## config.mk

```make
export PLATFORM = ihp-sg13g2
export DESIGN_NAME = fft_stage_sequencer
export DESIGN_NICKNAME = d
export VERILOG_FILES = /design/src/rtl/fft_stage_sequencer.sv
export SDC_FILE = /design/constraint.sdc
export NUM_CORES = 1
export LEC_CHECK = 0
export BUFFER_PORTS_ARGS = -buffer_cell sg13g2_buf_4
export CORE_MARGIN = 25
export CORE_UTILIZATION = 30
export CTS_BUF_LIST = sg13g2_buf_4
export CTS_CLUSTER_SIZE = 7
export DETAILED_ROUTE_END_ITERATION = 8
export GPL_TIMING_DRIVEN = 0
export PLACE_DENSITY = 0.52
export SYNTH_ARGS = -nofsm -noshare
export SYNTH_HDL_FRONTEND = slang
export SYNTH_SLANG_ARGS = --single-unit
```

## constraint.sdc

```tcl
create_clock -name clk -period 1.31 [get_ports clk]
set_clock_uncertainty 0.1 [all_clocks]
set_input_delay 0.1965 -clock clk [delete_from_list [all_inputs] [get_ports clk]]
set_output_delay 0.1965 -clock clk [all_outputs]
set_load 0.05 [all_outputs]
```

## src/rtl/fft_stage_sequencer.sv

```systemverilog
// Stage/butterfly scheduler for an in-place radix-2 DIF FFT with a shared
// butterfly and ping-pong RAM banks; write-backs trail reads by BF_LAT cycles.
module fft_stage_sequencer #(
   parameter int N      = 16,
   parameter int SIZE   = 4,
   parameter int BF_LAT = 3
) (
   input  logic            clk,
   input  logic            rst_n,
   input  logic            start,
   input  logic            clr,
   output logic            busy,
   output logic            done,
   output logic [SIZE-1:0] stage,
   output logic            rd_en,
   output logic [SIZE-1:0] rd_adr_a,
   output logic [SIZE-1:0] rd_adr_b,
   output logic [SIZE-2:0] tw_adr,
   output logic            rd_bank,
   output logic            wr_en,
   output logic [SIZE-1:0] wr_adr_a,
   output logic [SIZE-1:0] wr_adr_b,
   output logic            wr_bank,
   output logic            result_bank,
   output logic [2:0]      dbg_state
);

   // Handshake: start is a single-cycle request honoured only in IDLE; clr
   // overrides everything; rd_en/wr_en qualify their address buses in-cycle.

   typedef enum logic [2:0] {IDLE, RUN, DRAIN, NEXT, DONE} state_t;

   typedef struct packed {
      logic [SIZE-1:0] a;
      logic [SIZE-1:0] b;
      logic [SIZE-2:0] tw;
   } bfly_t;

   localparam int DW = (BF_LAT > 1) ? $clog2(BF_LAT) : 1;
   localparam logic [SIZE-1:0] LAST_STAGE = SIZE'(SIZE - 1);
   localparam logic [SIZE-1:0] STAGE_ONE  = SIZE'(1);
   localparam logic [SIZE-2:0] J_LAST     = (SIZE-1)'(N / 2 - 1);
   localparam logic [SIZE-2:0] J_ONE      = (SIZE-1)'(1);
   localparam logic [DW-1:0]   D_LAST     = DW'(BF_LAT - 1);
   localparam logic [DW-1:0]   D_ONE      = DW'(1);

   state_t          state_q, state_d;
   logic [SIZE-1:0] stage_q, stage_d;
   logic [SIZE-2:0] j_q, j_d;
   logic [DW-1:0]   dcnt_q, dcnt_d;
   logic            busy_q, busy_d;
   logic            done_q, done_d;
   logic            rd_en_q, rd_en_d;
   logic            wr_bank_q, wr_bank_d;
   logic [SIZE-1:0] rd_a_q, rd_a_d;
   logic [SIZE-1:0] rd_b_q, rd_b_d;
   logic [SIZE-2:0] tw_q, tw_d;
   bfly_t           bf_calc;

   logic [BF_LAT-1:0] en_dl_q;
   logic [SIZE-1:0]   a_dl_q [BF_LAT];
   logic [SIZE-1:0]   b_dl_q [BF_LAT];

   function automatic bfly_t bfly_adr(input logic [SIZE-1:0] s, input logic [SIZE-2:0] j);
      bfly_t       r;
      int unsigned span, pos, grp;
      span = N >> (int'(s) + 1);
      pos  = int'(j) & (span - 1);
      grp  = int'(j) >> (SIZE - 1 - int'(s));
      r.a  = SIZE'(grp * 2 * span + pos);
      r.b  = SIZE'(grp * 2 * span + pos + span);
      r.tw = (SIZE-1)'(pos << s);
      return r;
   endfunction

   always_comb begin
      state_d   = state_q;
      stage_d   = stage_q;
      j_d       = j_q;
      dcnt_d    = dcnt_q;
      busy_d    = busy_q;
      done_d    = 1'b0;
      rd_en_d   = 1'b0;
      wr_bank_d = wr_bank_q;
      case (state_q)
         IDLE: begin
            if (start) begin
               state_d   = RUN;
               stage_d   = '0;
               j_d       = '0;
               busy_d    = 1'b1;
               wr_bank_d = 1'b1;
               rd_en_d   = 1'b1;
            end
         end
         RUN: begin
            if (j_q == J_LAST) begin
               state_d = DRAIN;
               dcnt_d  = '0;
            end else begin
               j_d     = j_q + J_ONE;
               rd_en_d = 1'b1;
            end
         end
         DRAIN: begin
            if (dcnt_q == D_LAST) begin
               if (stage_q < LAST_STAGE) begin
                  state_d   = NEXT;
                  stage_d   = stage_q + STAGE_ONE;
                  // next stage writes the bank this stage read
                  wr_bank_d = stage_q[0];
               end else begin
                  state_d = DONE;
                  done_d  = 1'b1;
               end
            end else begin
               dcnt_d = dcnt_q + D_ONE;
            end
         end
         NEXT: begin
            state_d = RUN;
            j_d     = '0;
            rd_en_d = 1'b1;
         end
         DONE: begin
            state_d   = IDLE;
            busy_d    = 1'b0;
            stage_d   = '0;
            wr_bank_d = 1'b0;
         end
         default: state_d = IDLE;
      endcase
      if (clr) begin
         state_d   = IDLE;
         stage_d   = '0;
         j_d       = '0;
         dcnt_d    = '0;
         busy_d    = 1'b0;
         done_d    = 1'b0;
         rd_en_d   = 1'b0;
         wr_bank_d = 1'b0;
      end
   end

   assign bf_calc = bfly_adr(stage_d, j_d);
   assign rd_a_d  = rd_en_d ? bf_calc.a  : '0;
   assign rd_b_d  = rd_en_d ? bf_calc.b  : '0;
   assign tw_d    = rd_en_d ? bf_calc.tw : '0;

   always_ff @(posedge clk or negedge rst_n) begin
      if (!rst_n) begin
         state_q   <= IDLE;
         stage_q   <= '0;
         j_q       <= '0;
         dcnt_q    <= '0;
         busy_q    <= 1'b0;
         done_q    <= 1'b0;
         rd_en_q   <= 1'b0;
         wr_bank_q <= 1'b0;
         rd_a_q    <= '0;
         rd_b_q    <= '0;
         tw_q      <= '0;
      end else begin
         state_q   <= state_d;
         stage_q   <= stage_d;
         j_q       <= j_d;
         dcnt_q    <= dcnt_d;
         busy_q    <= busy_d;
         done_q    <= done_d;
         rd_en_q   <= rd_en_d;
         wr_bank_q <= wr_bank_d;
         rd_a_q    <= rd_a_d;
         rd_b_q    <= rd_b_d;
         tw_q      <= tw_d;
      end
   end

   // Write-back delay line mirrors the butterfly pipeline depth
   always_ff @(posedge clk or negedge rst_n) begin
      if (!rst_n) begin
         en_dl_q <= '0;
         for (int i = 0; i < BF_LAT; i++) begin
            a_dl_q[i] <= '0;
            b_dl_q[i] <= '0;
         end
      end else if (clr) begin
         en_dl_q <= '0;
         for (int i = 0; i < BF_LAT; i++) begin
            a_dl_q[i] <= '0;
            b_dl_q[i] <= '0;
         end
      end else begin
         en_dl_q[0] <= rd_en_q;
         a_dl_q[0]  <= rd_a_q;
         b_dl_q[0]  <= rd_b_q;
         for (int i = 1; i < BF_LAT; i++) begin
            en_dl_q[i] <= en_dl_q[i-1];
            a_dl_q[i]  <= a_dl_q[i-1];
            b_dl_q[i]  <= b_dl_q[i-1];
         end
      end
   end

   assign busy        = busy_q;
   assign done        = done_q;
   assign stage       = stage_q;
   assign rd_en       = rd_en_q;
   assign rd_adr_a    = rd_a_q;
   assign rd_adr_b    = rd_b_q;
   assign tw_adr      = tw_q;
   assign rd_bank     = stage_q[0];
   assign wr_en       = en_dl_q[BF_LAT-1];
   assign wr_adr_a    = a_dl_q[BF_LAT-1];
   assign wr_adr_b    = b_dl_q[BF_LAT-1];
   assign wr_bank     = wr_bank_q;
   assign result_bank = ~LAST_STAGE[0];
   assign dbg_state   = state_q;

endmodule

```

# After elaboration in Yosys (flattened, before gate mapping)
# Cells that the tools add are included.
# Widths: inputs -> output; s select.
# totals
regBits	54
in_bits	4
out_inout_bits	33
# op_classes
addsub	8
mul	1
n_lt_le_gt_ge	1
n_eq_ne	11
shifts	3
n_mux	40
bitwise_logic	1
n_reduce_logical	8
# op_table
op	count
$and 3x32->32	1
$mul 31x32->3	1
$shl 32x4->3	1
$shr 3x32->31	1
$shr 5x5->32 const A	1
$sub 32x1->32 const B	1
$mux 3	10
$mux 12	2
$mux 4	6
$ne 3x3->1 const B	5
$mux 1	12
$pmux 3 s4	1
$pmux 4 s3	1
$pmux 3 s3	1
$add 4x4->4	2
$eq 3x2->1 const B	2
$eq 3x3->1 const B	2
$mux 2	3
$pmux 1 s3	2
$reduce_and 3->1	2
$reduce_bool 3->1	2
$add 4x1->5 const B	1
$sub 2x4->5 const A	1
$add 4x1->4 const B	1
other kinds (11)	11

# Depth between registers and ports, before layout
# Gate-level depths: netlist (run 1).
# depth
word_depth	12
depth_mapped	8
mapped_depth_nobuf	7

# Worst setup path after synthesis (run 1)
# Ideal clock, no wire load.
# synth_path
path_kind	register -> register
startpoint	register state_q[1] (netlist: dbg_state[1])
endpoint	register tw_q[2] (netlist: tw_adr[2])
setup_ns	0.127
arrival_time_ns	1.209
setup_slack_ns	-0.126
path_stages_with_launch	8
path_buffers	1
cell_sequence	dfrbpq_1 -> nor2b_2 -> nand2_2 -> o21ai_1 -> nand3_1 -> buf_4 -> or4_1 -> o21ai_1
# synth_via
elab_chain_cells	9
# synth_rtl
item	line	text
from (decl)	47	state_t state_q, state_d;
from (signal assigned)	164	state_q <= state_d;
$eq 3x3->1, or another cell as far along	85	case (state_q)
$pmux 4 s3	85	
$mux 4	133	if (clr) begin
$add 4x1->5	67	span = N >> (int'(s) + 1);
$shr 5x5->32	67	
$sub 32x1->32	68	pos = int'(j) & (span - 1);
$and 3x32->32	68	
$shl 32x4->3	72	r.tw = (SIZE-1)'(pos << s);
$mux 3 (*)	148	assign tw_d = rd_en_d ? bf_calc.tw : '0;
named net tw_d[2]	57	logic [SIZE-2:0] tw_q, tw_d;
to (signal assigned)	174	tw_q <= tw_d;
to (decl)	57	
# The timed path passes the listed nets; every way through them passes the cells marked *.
# A chain may end at the register's enable or synchronous reset.

# Final worst setup path (run 1)
# layout_path
startpoint	register state_q[0] (netlist: dbg_state[0])
endpoint	register rd_b_q[2] (netlist: rd_adr_b[2])
# layout_via
elab_chain_cells	10
# layout_rtl
item	line	text
branches (longest 9 deep; another with $mul 31x32->3)	-	
$mux 4 (*)	147	assign rd_b_d = rd_en_d ? bf_calc.b : '0;
named net rd_b_d[2]	56	logic [SIZE-1:0] rd_b_q, rd_b_d;
to (signal assigned)	173	rd_b_q <= rd_b_d;
to (decl)	56	
# Mark *: on every way through the listed nets, which the timed path passes.

==> metrics.txt, run 1 <==
Hold/Removal Path Class in2reg; fillers 842; Arr. time, crit path 1.32 ns; hold wc startpoint start; Area Overhead vs Synth 27.3%; core area 13200 um^2; Seq/Total Area, Yosys 0.640; Starting Density 0.312; worst-path fanout max 8; Num CTS Buffers 9; total track usage 0.0388; Metal4 wire len 147 um; max-fanout violation count 0; Critical Path RT 1.33 ns; GR Overflow Total 0; WHS Path Cells 3; Cells after Synth 220; row count 30; syn avg cell area 18.8 um^2; DRT Metal2 WL 4.31 mm; H-tree level count 3; Via density 5.66; DP HPWL 5.62 mm; Ys Warns 1; power density cells 581 nW/um^2; hold buffers post-CTS 0; Worst Hold Path EP busy; Clk Latency, worst-skew pair 0.24 ns; DR WL Metal3 3.40 mm; PnR worst setup slack 0.00749 ns; Antenna diodes 0; # IOs 37; CP Class reg2reg; Longest Clk Path Bufs 2; mapped cell area 4130 um^2; status finished clean; DR pass1 iterations 4; maximum VDD drop 0.00466 V; initial antenna violation count 0; CTS sink cnt 54; maxcap violations 0; routability cong. 0.495; Mapped Nets 224; slew margin rel. 0.900; drt total wl 7.86 mm; post-route ant nets 0; Final Cell Area 5260 um^2; CTS tree done; vias in the first global route 1741; Leak 524 nW; First DRT Iteration DRCs 113; Primary FF master, synth dfrbpq_1; launching element type of the critical path flop; Layout Utilization 0.398; root buffer cell buf_4; Tmin final 1.30 ns; dpl cell area 4760 um^2; Die H 167 um; drt drc 0; post-DR wirelength/cell 25.3 um; R2R depth 8; fin. max-slew vios 0; crit end category flop; Fin Setup TNS 0 ns; fraction of layout cells with a size suffix above 1 0.281; RSZ-0062 raised after global routing true; vias 1755; Final nets 310; Slew @ Worst Pin 0.252 ns; fin crit share 0.994; die area 28000 um^2; pin count of the biggest net entering global routing 9; first-pass GRT wire length 12.0 mm; Final Setup Violations 0; Crit Reg-Reg Startpoint dbg_state[0]; FF+latch count, synth 54; die width 167 um; Setup WS pre-CTS -0.209 ns; hold slack final 0.0566 ns; library cells used by synthesis 29; terminus of the critical flop-to-flop path rd_adr_b[2]; CTS clk-pin slew, worst paths 0.06 ns; IO Port Bufs 35; Setup crit start dbg_state[0]; Max Fclk 768 MHz; final hold viol count 0; Tap Cells 0; r2r setup slk 0.007 ns
## layout make-up
class / count / area (um^2) / share of cell area
Sequential cell: 54 / 2650 / 0.505
Multi-Input combinational cell: 139 / 1360 / 0.259
Timing Repair Buffer: 75 / 856 / 0.163
Buffer: 17 / 154 / 0.0293
Clock buffer: 9 / 131 / 0.0248
Inverter: 9 / 61.7 / 0.0117
Clock inverter: 6 / 32.7 / 0.00621
Tie cell: 1 / 7.26 / 0.00138
## synthesized netlist by cell type (all sizes together) (2+ instances only)
library cell  count  area [um^2]
nand3             3         27.2
nor2b            32          301
nand3b            4         50.8
inv               9         50.8
nand2b            5         45.4
nand4             2         21.8
buf              17          134
nand2            19          142
nor4              3         54.4
nor3              5         45.4
or2               6         54.4
o21ai             9         81.6
a21o              3         38.1
nor2             17          131
dfrbpq           54         2650
and2              3         27.2
a21oi            21          191
a22oi             4         43.4
## repair_timing
| item | 4_1_cts | 5_1_grt |
|---|---|---|
| pin swaps | 5 | 12 |
| endpoints found under the setup margin | 12 | 11 |
| gates resized for setup | 11 | 25 |
| setup buffers | 11 | 14 |
## worst max-delay path: stages (launching register included)
cell	delay, ns
dfrbpq_2	0.20
buf_8	0.08
nand2b_1	0.12
buf_2	0.10
nor4_2	0.20
buf_1	0.12
a21oi_2	0.05
o21ai_1	0.15
a21oi_2	0.06
## layer usage
metal / part of all wire / GRT usage / vias up
Metal1: - / - / 940
Metal2: 0.55 / 0.0955 / 787
Metal3: 0.43 / 0.0633 / 28
Metal4: 0.019 / 0 / 0
Metal5: 0 / 0 / -
## logic make-up after synthesis
group,Yosys count,synth area share
AOI/OAI and AO/OA,38,0.0891
buffers and inverters,26,0.0448
DFF,54,0.640
other,1,0.00176
and+or+nand+nor,101,0.224
## placed cells by master, fill, tap and decap left out, types with 4 or more instances in the layout
master / n
dfrbpq_1: 49
buf_4: 46
nand3b_1: 4
or2_1: 6
nor2b_1: 29
buf_1: 46
nand2b_1: 5
o21ai_1: 9
nor2_1: 12
a21oi_2: 6
inv_2: 4
nor2_2: 5
a22oi_1: 4
nand2_1: 16
buf_2: 5
inv_1: 10
a21oi_1: 15
dfrbpq_2: 5
buf_8: 4
## sequential cells by signal, summed over array words and instances (netlist names), 2 cells and up
name       cells
dbg_state      3
b_dl_q         8
dcnt_q         2
wr_adr_b       4
stage          4
a_dl_q         8
wr_adr_a       4
en_dl_q        3
tw_adr         3
rd_adr_b       4
rd_adr_a       4
j_q            3
## report_power, final
| part | total [W] | switching, W | internal [W] |
|---|---|---|---|
| Combinational | 0.000175 | 0.000112 | 0.0000633 |
| Sequential | 0.00226 | 0.00000888 | 0.00225 |
| Clock | 0.000621 | 0.000353 | 0.000267 |
| Total | 0.00305 | 0.000474 | 0.00258 |
## through the flow
stage	power (W)	cells
after floorplan	0.00238	220
after global placement	0.00244	255
after detailed placement	0.00245	271
after CTS	0.00308	297
after global routing	0.00317	310
final	0.00305	310
## worst max path at each step
stage | to | slack, ns
4_1_cts | tw_adr[2] | 0.001
6_report | rd_adr_b[2] | 0.007
2_1_floorplan | tw_adr[2] | 0.01
5_1_grt | rd_adr_b[1] | -0.08
3_3_place_gp | tw_adr[2] | -0.07
3_5_place_dp | tw_adr[2] | -0.21
(Power assumes the default switching activity.)
==> run 2, diff against run 1 <==
GPL_TIMING_DRIVEN = not set   (was 0)
==> run 2 against run 1 <==
Sequential power hardly changed; hold slack worse by 0.038 ns; cell area shrank 2.4%; largest power group unchanged; critical path type unchanged.
==> metrics.txt, run 2 (same netlist as run 1, synthesis figures left out) <==
Slew @ Worst Pin 0.222 ns; max-fanout violation count 0; status finished clean; post-route insts no fill 307; r2r setup slk 0.06 ns; vias 1692; most common cell after layout, fill and taps aside dfrbpq_1; fin crit share 0.954; fraction of layout cells with a size suffix above 1 0.225; die width 167 um; Longest Clk Path Bufs 2; Die H 167 um; Arr. time, crit path 1.25 ns; Max Fclk 801 MHz; hold slack final 0.0190 ns; Final nets 306; Buf/Inv on CP 1; Critical Path RT 1.31 ns; Final Cell Area 5130 um^2; slowest stage delay, CP 0.21 ns; Tmin final 1.25 ns; maxcap violations 0; Hold/Removal Path Class in2reg; maximum VDD drop 0.00636 V; Via density 5.51; Tap Cells 0; DP HPWL 5.45 mm; crit end category flop; Metal4 wire len 169 um; First DRT Iteration DRCs 59; routability cong. 0.498; CP max stage cell dfrbpq_2; Antenna diodes 0; Largest regs a_dl_q (8), b_dl_q (8); drt drc 0; Fin Setup TNS 0 ns; fin. max-slew vios 0; dpl cells 276; CP delay by family, top simple AND/OR/NAND/NOR gates; Num CTS Buffers 9; total track usage 0.0356; vias in the first global route 1717; launching element type of the critical path flop; Clk Latency, worst-skew pair 0.24 ns; DRT Metal2 WL 3.83 mm; first-pass GRT wire length 11.1 mm; die area 28000 um^2; H-tree level count 3; CTS tree done; post-route ant nets 0; Leak 533 nW; Final Setup Violations 0; DR WL Metal3 3.13 mm; initial antenna violation count 0; dpl cell area 4800 um^2; slew margin rel. 0.911; # IOs 37; Area Overhead vs Synth 24.2%; worst-path fanout max 5; Starting Density 0.312; pin count of the biggest net entering global routing 9; root buffer cell buf_4; critical path, cell by cell buf_2, nand2b_1, a221oi_1, nor4_2, nand2_1, or4_1, o21ai_1; most frequent cells in the layout 51 x dfrbpq_1, 45 x buf_4, 44 x buf_1; final hold viol count 0; IO Port Bufs 35; power density cells 594 nW/um^2; core area 13200 um^2; CTS clk-pin slew, worst paths 0.06 ns; CTS sink cnt 54; fillers 820; DR pass1 iterations 4; CP Class reg2reg; post-DR wirelength/cell 23.2 um; drt total wl 7.13 mm; row count 30; GR Overflow Total 0
-- run 2: cell count changes in the layout (fill, tap and decap cells not counted), sizes merged --
cell	previous run	this run
buf	101	97
inv	15	16
-- run 2: per-layer routing --
metal   vias up  share of wire  global-route usage
Metal1      930              -                   -
Metal5        -              0                   0
Metal2      737           0.54              0.0899
Metal3       25           0.44              0.0562
Metal4        0          0.024                   0
-- run 2: area by class of cell --
cell class              instances  area (um^2)  area share
flip-flops and latches         54         2650       0.516
multi-input cells             139         1310       0.255
repair buffers                 88          943       0.184
clock buffers                   9          131      0.0254
inverters                       9         52.6      0.0102
clock inverters                 7         38.1     0.00742
tie cells                       1         7.26     0.00141
-- run 2: final timing paths --
kind	depth (start not counted)	from	endpoint
worst max-delay path	7	dbg_state[1]	tw_adr[2]
worst min-delay path	2	clr	dcnt_q[0]
worst max register to register	7	dbg_state[1]	tw_adr[2]
worst min register to register	1	a_dl_q[9]	a_dl_q[5]
max in group asynchronous	3	rst_n	wr_bank
min in group asynchronous	2	rst_n	b_dl_q[8]
-- run 2: timing repair --
action | CTS | global route
hold endpoints to repair | 0 | 0
hold buffers | 0 | 0
resized for setup | 0 | 9
endpoints found under the setup margin | 1 | 7
pin swaps | 1 | 6
setup buffers | 0 | 15
-- run 2: power breakdown --
part | internal [W] | total (W) | switching (W)
Sequential | 0.00225 | 0.00226 | 0.0000112
Combinational | 0.0000627 | 0.000165 | 0.000103
Clock | 0.000270 | 0.000623 | 0.000353
Total | 0.00258 | 0.00305 | 0.000467
-- run 2: stage by stage --
stage / total power, W / worst slack [ns] / util
CTS: 0.00308 / 0.0211 / 0.376
global placement: 0.00245 / -0.0105 / 0.363
detailed placement: 0.00245 / 0.0163 / 0.363
finish: 0.00305 / 0.0609 / 0.388
global route: 0.00316 / -0.0194 / 0.388
floorplan: 0.00238 / 0.00965 / -
==> run 3, diff against run 2 <==
CTS_BUF_LIST = sg13g2_buf_8   (was sg13g2_buf_4)
==> run 3 against run 2 <==
Combinational power hardly changed; utilization is 0.48 points higher; first-iteration DRC count is 36% higher; non-clock buffer count is 2 lower; die area stayed put; fmax hardly changed; global-route usage hardly changed; wire length is 0.70% lower; critical path type unchanged; highest routed layer unchanged.
==> metrics.txt, run 3 (same netlist as run 1, synthesis figures left out) <==
status finished clean; IO Port Bufs 35; Longest Clk Path Bufs 2; Final Cell Area 5200 um^2; Clk Latency, worst-skew pair 0.17 ns; Tmin final 1.25 ns; DRT Metal2 WL 3.90 mm; fraction of layout cells with a size suffix above 1 0.220; Hold/Removal Path Class in2reg; slowest stage delay, CP 0.22 ns; maximum VDD drop 0.00585 V; vias 1664; First DRT Iteration DRCs 80; initial antenna violation count 0; Largest regs a_dl_q (8), b_dl_q (8); CTS tree done; Via density 5.46; Leak 531 nW; first-pass GRT wire length 11.1 mm; Final nets 304; vias in the first global route 1732; root buffer cell buf_8; Antenna diodes 0; CP Class reg2reg; GR Overflow Total 0; worst-path fanout max 7; Critical Path RT 1.26 ns; Metal4 wire len 71 um; Starting Density 0.312; routability cong. 0.498; CTS clk-pin slew, worst paths 0.03 ns; total track usage 0.0354; Tot Pwr 0.00335 W; maxcap violations 0; fin crit share 0.954; H-tree level count 3; die width 167 um; slew margin rel. 0.912; critical path, cell by cell buf_2, nand2b_1, a221oi_1, nor4_2, nand2_1, or4_1, o21ai_1; die area 28000 um^2; Tap Cells 0; DR pass1 iterations 4; post-route ant nets 0; final hold viol count 0; Max Fclk 800 MHz; DP HPWL 5.45 mm; dpl cell area 4800 um^2; hold buffers post-CTS 0; power density cells 645 nW/um^2; drt total wl 7.08 mm; Final Setup Violations 0; DR WL Metal3 3.10 mm; CTS sink cnt 54; Slew @ Worst Pin 0.220 ns; fin. max-slew vios 0; crit end category flop; R2R depth 7; row count 30; launching element type of the critical path flop; pin count of the biggest net entering global routing 9; core area 13200 um^2; Num CTS Buffers 9; # IOs 37; WHS Path Cells 2; drt drc 0; CP max stage cell dfrbpq_2; Area Overhead vs Synth 25.8%; most frequent cells in the layout 51 x dfrbpq_1, 44 x buf_1, 36 x buf_4; most common cell after layout, fill and taps aside dfrbpq_1; Arr. time, crit path 1.20 ns; max layer used Metal4; post-DR wirelength/cell 23.2 um; max-fanout violation count 0; Die H 167 um
## run 3: worst paths after layout
kind                                   to         start  slack (ns)
worst max-delay path            tw_adr[2]  dbg_state[1]        0.06
worst min-delay path            dcnt_q[0]           clr        0.09
worst max register to register  tw_adr[2]  dbg_state[1]        0.06
worst min register to register  a_dl_q[5]     a_dl_q[9]        0.15
max in group asynchronous         wr_bank         rst_n        0.57
min in group asynchronous       b_dl_q[8]         rst_n        0.22
## run 3: routing by layer
metal / global-route usage / vias to the layer above
Metal1: - / 927
Metal2: 0.0883 / 719
Metal3: 0.0567 / 18
Metal4: 0 / 0
Metal5: 0 / -
## run 3: worst max-delay path, delay by kind of cell (launching register included)
kind | cells | cell delay [ns]
compound gates | 2 | 0.15
buf+inv | 1 | 0.11
flops | 1 | 0.22
simple gates | 4 | 0.56
## run 3: report_power, final
group / switching (W) / total, W / internal [W]
registers: 0.0000112 / 0.00227 / 0.00226
logic: 0.000103 / 0.000165 / 0.0000623
clock network: 0.000393 / 0.000915 / 0.000522
## run 3: per-stage QoR
step,utilization,TNS (ns),instances,hold slack (ns),setup WS [ns]
after global placement,0.363,-0.0105,276,0.147,-0.0105
after detailed placement,0.363,0,276,0.148,0.0163
after floorplan,-,0,220,0.146,0.00965
final,0.393,0,305,0.0853,0.0605
after CTS,0.382,0,292,0.0709,0.0280
after global routing,0.393,-0.0184,305,0.0805,-0.0141
## run 3: final cells by class
class,instances,area [um^2]
Clock buffer,9,212
Clock inverter,7,38.1
Fill cell,821,8030
Inverter,9,52.6
Multi-Input combinational cell,139,1310
Sequential cell,54,2650
Tie cell,1,7.26
Timing Repair Buffer,86,925
## run 3: what timing repair did
action                                  4_1_cts  5_1_grt
pin swaps                                     1        5
resized for setup                             0        8
setup buffers                                 0       13
endpoints found under the setup margin        1        7
